**config.mk**
```make
export PLATFORM = asap7
export DESIGN_NAME = inst_fetch_wide
export DESIGN_NICKNAME = d
export VERILOG_FILES = /design/src/rtl/inst_fetch_wide.sv
export SDC_FILE = /design/constraint.sdc
export NUM_CORES = 1
export LEC_CHECK = 0
export ABC_AREA = 1
export BUFFER_PORTS_ARGS = -buffer_cell BUFx2_ASAP7_75t_R
export CAP_MARGIN = 5
export CORE_ASPECT_RATIO = 0.9
export CORE_MARGIN = 1
export CORE_UTILIZATION = 60
export CORNER = WC
export DETAILED_ROUTE_END_ITERATION = 12
export HOLD_SLACK_MARGIN = 2.0
export PLACE_DENSITY = 0.87
export SYNTH_ARGS = -nofsm -noshare
export SYNTH_HDL_FRONTEND = slang
export SYNTH_HIERARCHICAL = 1
export SYNTH_MINIMUM_KEEP_SIZE = 0
export SYNTH_SLANG_ARGS = --single-unit
```
**constraint.sdc**
```tcl
# times in ps, capacitances in fF
create_clock -name clk -period 880 [get_ports clk]
set_clock_uncertainty 5 [all_clocks]
set_input_delay 132 -clock clk [delete_from_list [all_inputs] [get_ports clk]]
set_output_delay 132 -clock clk [all_outputs]
set_load 2 [all_outputs]
```
**src/rtl/inst_fetch_wide.sv**
```systemverilog
// Wide fetch front end: group-aligned requests, in-order responses queued as masked packets for decode.
// Response reaches decode one cycle later; decode stalls throttle issue through queue credits, responses are never refused.

`ifndef ADEL
`define ADEL 5'h04
`endif
`ifndef INVALID_EXCEP
`define INVALID_EXCEP 5'h1f
`endif

module inst_fetch_fifo #(
  parameter int W     = 8,
  parameter int DEPTH = 4,
  parameter int CW    = $clog2(DEPTH + 1)
) (
  input  logic          clk,
  input  logic          rst,
  input  logic          i_flush,
  input  logic          i_push_vld,
  input  logic [W-1:0]  i_push_dat,
  input  logic          i_pop_rdy,
  output logic [W-1:0]  o_pop_dat,
  output logic [CW-1:0] o_count
);
  localparam int AW = (DEPTH > 1) ? $clog2(DEPTH) : 1;

  logic [W-1:0]  r_mem [DEPTH];
  logic [AW-1:0] r_wr_ptr;
  logic [AW-1:0] r_rd_ptr;
  logic [CW-1:0] r_count;
  logic          w_push;
  logic          w_pop;

  function automatic logic [AW-1:0] f_inc(input logic [AW-1:0] p);
    return (p == AW'(DEPTH - 1)) ? '0 : p + AW'(1);
  endfunction

  assign w_push    = i_push_vld & (r_count != CW'(DEPTH));
  assign w_pop     = i_pop_rdy & (r_count != '0);
  assign o_pop_dat = r_mem[r_rd_ptr];
  assign o_count   = r_count;

  always_ff @(posedge clk) begin
    if (w_push) r_mem[r_wr_ptr] <= i_push_dat;
  end

  // Flush wins over a same-cycle push: the pushed entry belongs to the discarded stream.
  always_ff @(posedge clk) begin
    if (rst || i_flush) begin
      r_wr_ptr <= '0;
      r_rd_ptr <= '0;
      r_count  <= '0;
    end else begin
      if (w_push) r_wr_ptr <= f_inc(r_wr_ptr);
      if (w_pop)  r_rd_ptr <= f_inc(r_rd_ptr);
      if (w_push && !w_pop)      r_count <= r_count + CW'(1);
      else if (!w_push && w_pop) r_count <= r_count - CW'(1);
    end
  end
endmodule

module inst_fetch_wide #(
  parameter int          FETCH_WIDTH     = 2,
  parameter int          MAX_OUTSTANDING = 4,
  parameter int          IFQ_ENTRY       = 8,
  parameter logic [31:0] PC_INITIAL      = 32'hBFC00000,
  parameter logic [31:0] PC_EBASE        = 32'hBFC00380
) (
  input  logic                      clk,
  input  logic                      rst,
  input  logic                      is_exception,
  input  logic                      is_excep_return,
  input  logic [31:0]               excep_return_pc,
  input  logic                      is_jump_branch,
  input  logic [31:0]               jump_branch_address,
  output logic                      inst_addr_valid,
  input  logic                      inst_addr_ready,
  output logic [31:0]               inst_addr,
  input  logic                      inst_line_valid,
  output logic                      inst_line_ready,
  input  logic [32*FETCH_WIDTH-1:0] inst_line,
  output logic                      inst_valid,
  input  logic                      inst_ready,
  output logic [32*FETCH_WIDTH-1:0] inst,
  output logic [FETCH_WIDTH-1:0]    inst_mask,
  output logic [31:0]               pc,
  output logic [4:0]                excep_code
);
  localparam int          FW_LOG      = $clog2(FETCH_WIDTH);
  localparam int          SW          = (FW_LOG > 0) ? FW_LOG : 1;
  localparam int          OW          = $clog2(MAX_OUTSTANDING + 1);
  localparam int          QCW         = $clog2(IFQ_ENTRY + 1);
  localparam logic [31:0] GROUP_BYTES = 32'(4 * FETCH_WIDTH);

  typedef struct packed {
    logic [31:0]            base;
    logic [FETCH_WIDTH-1:0] mask;
  } meta_t;

  typedef struct packed {
    logic [32*FETCH_WIDTH-1:0] inst;
    logic [31:0]               pc;
    logic [FETCH_WIDTH-1:0]    mask;
    logic [4:0]                code;
  } pkt_t;

  logic [31:0]            r_fetch_pc;
  logic [OW-1:0]          r_outstanding;
  logic [OW-1:0]          r_drop_cnt;
  logic                   r_halted;

  logic                   w_redirect;
  logic [31:0]            w_target;
  logic [31:0]            w_base;
  logic [SW-1:0]          w_slot;
  logic [FETCH_WIDTH-1:0] w_run_mask;
  logic [FETCH_WIDTH-1:0] w_one_mask;
  logic                   w_aligned;
  logic                   w_req_fire;
  logic                   w_rsp;
  logic                   w_rsp_keep;
  logic                   w_fault;
  logic [OW-1:0]          w_out_next;
  logic [OW-1:0]          w_meta_count;
  meta_t                  w_meta_push;
  meta_t                  w_meta_head;
  pkt_t                   w_q_push_pkt;
  pkt_t                   w_q_head;
  logic                   w_q_push;
  logic [QCW-1:0]         w_q_count;
  logic                   w_q_full;
  logic                   w_q_empty;

  assign w_redirect = is_exception | is_excep_return | is_jump_branch;
  assign w_target   = is_exception    ? PC_EBASE :
                      is_excep_return ? excep_return_pc : jump_branch_address;

  assign w_base    = r_fetch_pc & ~(GROUP_BYTES - 32'd1);
  assign w_slot    = (FW_LOG == 0) ? '0 : SW'(r_fetch_pc >> 2);
  assign w_aligned = (r_fetch_pc[1:0] == 2'b00);

  always_comb begin
    w_run_mask = '0;
    w_one_mask = '0;
    for (int i = 0; i < FETCH_WIDTH; i++) begin
      w_run_mask[i] = (i >= int'(w_slot));
      w_one_mask[i] = (i == int'(w_slot));
    end
  end

  assign w_q_full  = (int'(w_q_count) == IFQ_ENTRY);
  assign w_q_empty = (w_q_count == '0);

  // Queue entries plus requests in flight never exceed the queue depth, so every response has a slot.
  assign inst_addr_valid = ~rst & ~w_redirect & ~r_halted & w_aligned &
                           (int'(r_outstanding) < MAX_OUTSTANDING) &
                           ((int'(w_q_count) + int'(r_outstanding)) < IFQ_ENTRY);
  assign inst_addr       = w_base;
  assign inst_line_ready = 1'b1;
  assign w_req_fire      = inst_addr_valid & inst_addr_ready;

  assign w_rsp      = inst_line_valid & (w_meta_count != '0);
  assign w_rsp_keep = w_rsp & (r_drop_cnt == '0);
  assign w_fault    = ~rst & ~w_redirect & ~r_halted & ~w_aligned &
                      (r_outstanding == '0) & ~w_q_full;

  always_comb begin
    w_out_next = r_outstanding;
    if (w_req_fire && !w_rsp)      w_out_next = r_outstanding + OW'(1);
    else if (!w_req_fire && w_rsp) w_out_next = r_outstanding - OW'(1);
  end

  assign w_meta_push.base = w_base;
  assign w_meta_push.mask = w_run_mask;

  inst_fetch_fifo #(
    .W     ($bits(meta_t)),
    .DEPTH (MAX_OUTSTANDING),
    .CW    (OW)
  ) u_meta_fifo (
    .clk        (clk),
    .rst        (rst),
    .i_flush    (1'b0),
    .i_push_vld (w_req_fire),
    .i_push_dat (w_meta_push),
    .i_pop_rdy  (w_rsp),
    .o_pop_dat  (w_meta_head),
    .o_count    (w_meta_count)
  );

  always_comb begin
    w_q_push_pkt = '0;
    if (w_rsp_keep) begin
      w_q_push_pkt.inst = inst_line;
      w_q_push_pkt.pc   = w_meta_head.base;
      w_q_push_pkt.mask = w_meta_head.mask;
      w_q_push_pkt.code = `INVALID_EXCEP;
    end else begin
      w_q_push_pkt.pc   = w_base;
      w_q_push_pkt.mask = w_one_mask;
      w_q_push_pkt.code = `ADEL;
    end
  end

  assign w_q_push = w_rsp_keep | w_fault;

  inst_fetch_fifo #(
    .W     ($bits(pkt_t)),
    .DEPTH (IFQ_ENTRY),
    .CW    (QCW)
  ) u_pkt_fifo (
    .clk        (clk),
    .rst        (rst),
    .i_flush    (w_redirect),
    .i_push_vld (w_q_push),
    .i_push_dat (w_q_push_pkt),
    .i_pop_rdy  (inst_valid & inst_ready),
    .o_pop_dat  (w_q_head),
    .o_count    (w_q_count)
  );

  assign inst_valid = ~rst & ~w_redirect & ~w_q_empty;
  assign inst       = w_q_head.inst;
  assign inst_mask  = w_q_head.mask;
  assign pc         = w_q_head.pc;
  assign excep_code = w_q_head.code;

  // Drop count covers everything still in flight after this cycle, including a request issued now.
  always_ff @(posedge clk) begin
    if (rst) begin
      r_fetch_pc    <= PC_INITIAL;
      r_outstanding <= '0;
      r_drop_cnt    <= '0;
      r_halted      <= 1'b0;
    end else begin
      r_outstanding <= w_out_next;
      if (w_redirect) begin
        r_fetch_pc <= w_target;
        r_halted   <= 1'b0;
        r_drop_cnt <= w_out_next;
      end else begin
        if (w_req_fire) r_fetch_pc <= w_base + GROUP_BYTES;
        if (w_fault)    r_halted   <= 1'b1;
        if (w_rsp && (r_drop_cnt != '0)) r_drop_cnt <= r_drop_cnt - OW'(1);
      end
    end
  end
endmodule

```
==> results.md <==
Power and ir drop:
- Internal power comes to about 1800 uW.
- VDD sags by at most ~2100 uV.
- Of the total power, the clock network draws 0.331.
- Dividing total power by cell area gives a power density of around 3300 nW/um^2.
- For this design the total switching power over the nets is slightly below 600 uW.
- The share of total power dissipated in combinational logic is 0.165.
- The switching portion of total power is 0.244.
- In this run the static leakage power is 9.95 uW.
- The share of total power dissipated in sequential elements is 0.504.

Critical path:
- Data arrives at the worst endpoint at roughly 710 ps.
- For the worst setup path, the data required time is approximately 740 ps.
- The kind of end point of the critical path is a primary output.
- The maximum fanout along the worst path is 50.
- The count of cells along the worst register-to-register path is 11.
- The worst setup path is launched from a flop.
- The critical path start-end classification is reg -> out.

Clocking:
- The CTS H-tree depth is 2.
- TritonCTS built the clock tree.
- Buffers inserted to repair hold after CTS numbered 0.
- The buffer type at the clock tree root is BUFx8_ASAP7_75t_R.
- The clock edge transition at the registers on the reported setup and hold paths is roughly 26 ps.
- The maximum clock path buffer count is 3.
- The clock sink count is slightly above 1000.
- The worst-skew pair later-pin latency is between 150 and 200 ps.
- The TritonCTS buffer count is between 50 and 60.

Yosys:
- Of the total synthesized cell area, the portion taken by full adders, half adders and majority gates is 0.000287.
- The simple logic cell fraction of the synthesized area is 0.174.
- Counting distinct cell types in the post-synthesis netlist gives 44.
- The gate count after technology mapping is between 5000 and 6000.
- The main combinational cell family by area after synthesis is compound AO/OA/AOI/OAI gates.
- In the synthesized netlist the dominant register cell turns out to be DFFHQNx1_ASAP7_75t_R.
- Ranked by instance count, the synthesized netlist is headed by AO21x1_ASAP7_75t_R, DFFHQNx1_ASAP7_75t_R, NAND2x1_ASAP7_75t_R.
- The mapped netlist covers between 700 and 800 sq um.
- The largest total area in the synthesized netlist belongs to DFFHQNx1_ASAP7_75t_R.
- After synthesis, the cell types taking the most area are DFFHQNx1_ASAP7_75t_R, AO21x1_ASAP7_75t_R, NAND2x1_ASAP7_75t_R.
- The complex-gate fraction of the synthesized area is 0.330.
- During synthesis, Yosys emitted a total of 34 warnings.
- Of the post-synthesis cell area, the dominant cell type holds 0.419.
- The sequential element share of the synthesized area is 0.419.
- The number of storage elements in the synthesis netlist is about 1000.
- The parity-gate share of the synthesized area counting xor and xnor cells is 0.00248.
- The average instance in the mapped netlist occupies 0.129 sq um.
- The most used standard cell by instance count after synthesis is AO21x1_ASAP7_75t_R.
- The async set-or-reset flop fraction in the synthesized netlist is 0.

Route:
- The detailed-route vias per instance is ~8.3.
- The final layout contains routed wiring with a total length of around 15000 um.
- Dividing the detail-routed wire length by the instance count gives about 2.5 um.
- The number of DRC violations after detailed-routing iteration 0 is 1035.
- The detail route stage leaves a number of antenna-violating nets equal to 0.
- For this run, the detailed router's first-pass iteration total came to 4.
- The DRC violation count after routing is 0.
- Across all layers, the routed design uses 47359 vias.

Placement:
- The quantity of I/O buffers inserted on ports is around 270.
- At the end of routability-driven placement, the weighted congestion stood at ~0.56.
- Including well taps, the total number of placed cells is between 5000 and 6000.
- The sum of net half-perimeters after detailed placement is between 9000 and 10000 um.

Timing:
- Setup repair after global routing left no endpoint under its margin.
- The total count of max-transition violations in the final report is 0.
- In this run the tightest slew margin relative to its limit is 0.0116.
- For this run, the top clock speed supported by timing is roughly 1200 MHz.
- For the final routed database, the setup TNS stands at 0 ps.
- Of the available clock period, the critical path in the final layout requires 0.968.
- The minimum period implied by the final worst setup slack is 852 ps.
- The setup violation total in the final timing report is 0.
- The final-report hold violation count came to 0.
- For the pin with the worst max-slew slack, the measured transition is 316 ps.

Final layout:
- Of the cells placed in the final design, the portion with a size suffix greater than 1 is 0.252.
- In the final layout, the multi-input gates occupy 359 sq um.
- The repair_antennas step left the layout with diodes totalling 0.
- The filler cell count in the final layout is 5696.
- The sequential cell area is just under 300 sq um.
- In the final design database the tool counted 5533 nets.
- The number of standard cells in the layout, taps in and fillers out is 5739.
- The area overhead of the layout relative to synthesis is 2.62%.

Global route:
- Entering global routing, the biggest net connects between 90 and 100 pins.
- The total global routing overflow is 0.
- The first global-routing pass estimated approximately 22000 um of wire.
- The number of global-route vias before repair is approximately 43000.
- The combined global-route utilization of all metal layers is 0.127.

Floorplanning:
- The top-level I/O count is roughly 270.
- The starting density of the core is 0.605.
- The floorplan step defined a die boundary enclosing between 1000 and 1500 sq um.
- The chip width is about 38 um.
- The floorplan step defined a core boundary enclosing 1170 sq um.
- Measured along the y axis, the die boundary spans approximately 35 um.
- The count of standard-cell rows is 120.

Job:
- Max-cap violations in this run came to 0.

Min path:
- The hold-critical path depth is 4.
- The worst min-delay path category is in -> reg.

Outcome:
- The run finished with clean final reports.
[metal layers]
| layer | wire length [um] | part of all wire | track usage |
|---|---|---|---|
| M2 | 5340 | 0.37 | 0.306 |
| M3 | 7200 | 0.50 | 0.268 |
| M4 | 1710 | 0.12 | 0.0272 |
| M5 | 283 | 0.019 | 0.0170 |
| M6 | 0 | 0 | 0 |
| M7 | 0 | 0 | 0 |
[state kept, by name (all words and copies together), names as in the netlist, 4 cells and up, named ones only]
register            cells
u_pkt_fifo/r_mem      824
u_meta_fifo/r_mem     136
r_fetch_pc             32
u_pkt_fifo/o_count      4
[area by class of cell]
type | count | share of cell area
Clock buffer | 86 | 0.0301
Clock inverter | 12 | 0.00284
Inverter | 126 | 0.00824
Multi-Input combinational cell | 3787 | 0.493
Sequential cell | 1021 | 0.409
Tap cell | 301 | 0.0120
Tie cell | 18 | 0.00108
Timing Repair Buffer | 388 | 0.0438
[final timing paths]
kind                                           start                                  to  slack, ps
hold reg to reg    u_pkt_fifo/r_mem[2][41]$_DFFE_PP_   u_pkt_fifo/r_mem[2][41]$_DFFE_PP_         71
hold / removal               jump_branch_address[12]         r_fetch_pc[12]$_SDFFE_PP0P_         37
setup reg to reg  u_pkt_fifo/o_count[1]$_SDFFE_PP0P_  u_meta_fifo/r_mem[3][31]$_DFFE_PP_        107
setup / recovery                                flop                               pc[9]         28
[worst max-delay path: stages, from the launching register on]
cell	delay, ps
DFFHQNx3_ASAP7_75t_R	157
INVx5_ASAP7_75t_R	88
BUFx6f_ASAP7_75t_R	80
AO21x1_ASAP7_75t_R	44
AO21x1_ASAP7_75t_R	24
AO21x1_ASAP7_75t_R	37
OAI21x1_ASAP7_75t_R	29
BUFx2_ASAP7_75t_R	49
[cells by family (layout without fill, tap and decap cells)]
logic type,after synthesis,in the layout
buffers and inverters,702,612
xor gates and xnor gates,11,11
other,2,18
adders and majority gates,1,1
AOI/OAI and AO/OA,2406,2406
DFF,1021,1021
and+or+nand+nor,1369,1369
[power groups by stage]
stage | combinational (uW) | clock [uW] | sequential (uW)
after floorplan | 315 | 0 | 1240
after global placement | 393 | 0 | 1240
after detailed placement | 397 | 0 | 1250
after CTS | 398 | 796 | 1210
after global routing | 415 | 826 | 1210
final | 397 | 795 | 1210
[per-stage QoR]
step                      instance area, sq um  utilization  hold slack, ps  setup slack [ps]  power [uW]
after floorplan                            711            -            68.9               216        1560
after global placement                     704        0.599            70.6               126        1640
after detailed placement                   704        0.599            71.7               120        1640
after CTS                                  728        0.620            24.3              14.3        2400
after global routing                       729        0.621            23.4            0.0839        2450
final                                      729        0.621            36.8              28.4        2400
[layout by cell type, fill, tap and decap left out, types with 11 or more instances in the layout]
master,count
AO21x1_ASAP7_75t_R,1284
DFFHQNx1_ASAP7_75t_R,1015
NAND2x1_ASAP7_75t_R,801
OA21x2_ASAP7_75t_R,655
OAI21x1_ASAP7_75t_R,407
BUFx2_ASAP7_75t_R,335
NOR2x1_ASAP7_75t_R,231
AND2x2_ASAP7_75t_R,155
AND3x1_ASAP7_75t_R,114
INVx1_ASAP7_75t_R,110
BUFx16f_ASAP7_75t_R,49
AOI21x1_ASAP7_75t_R,40
BUFx6f_ASAP7_75t_R,40
NAND2x2_ASAP7_75t_R,15
TIELOx1_ASAP7_75t_R,13
OR3x1_ASAP7_75t_R,12
BUFx5_ASAP7_75t_R,12
NOR2x2_ASAP7_75t_R,11
BUFx3_ASAP7_75t_R,11
[timing repair]
item,4_1_cts,5_1_grt
gates resized for setup,1,1
pin swaps,0,0
setup buffers,0,11
endpoints found under the setup margin,5,30
Note: power is estimated with default switching activity, not from simulation.
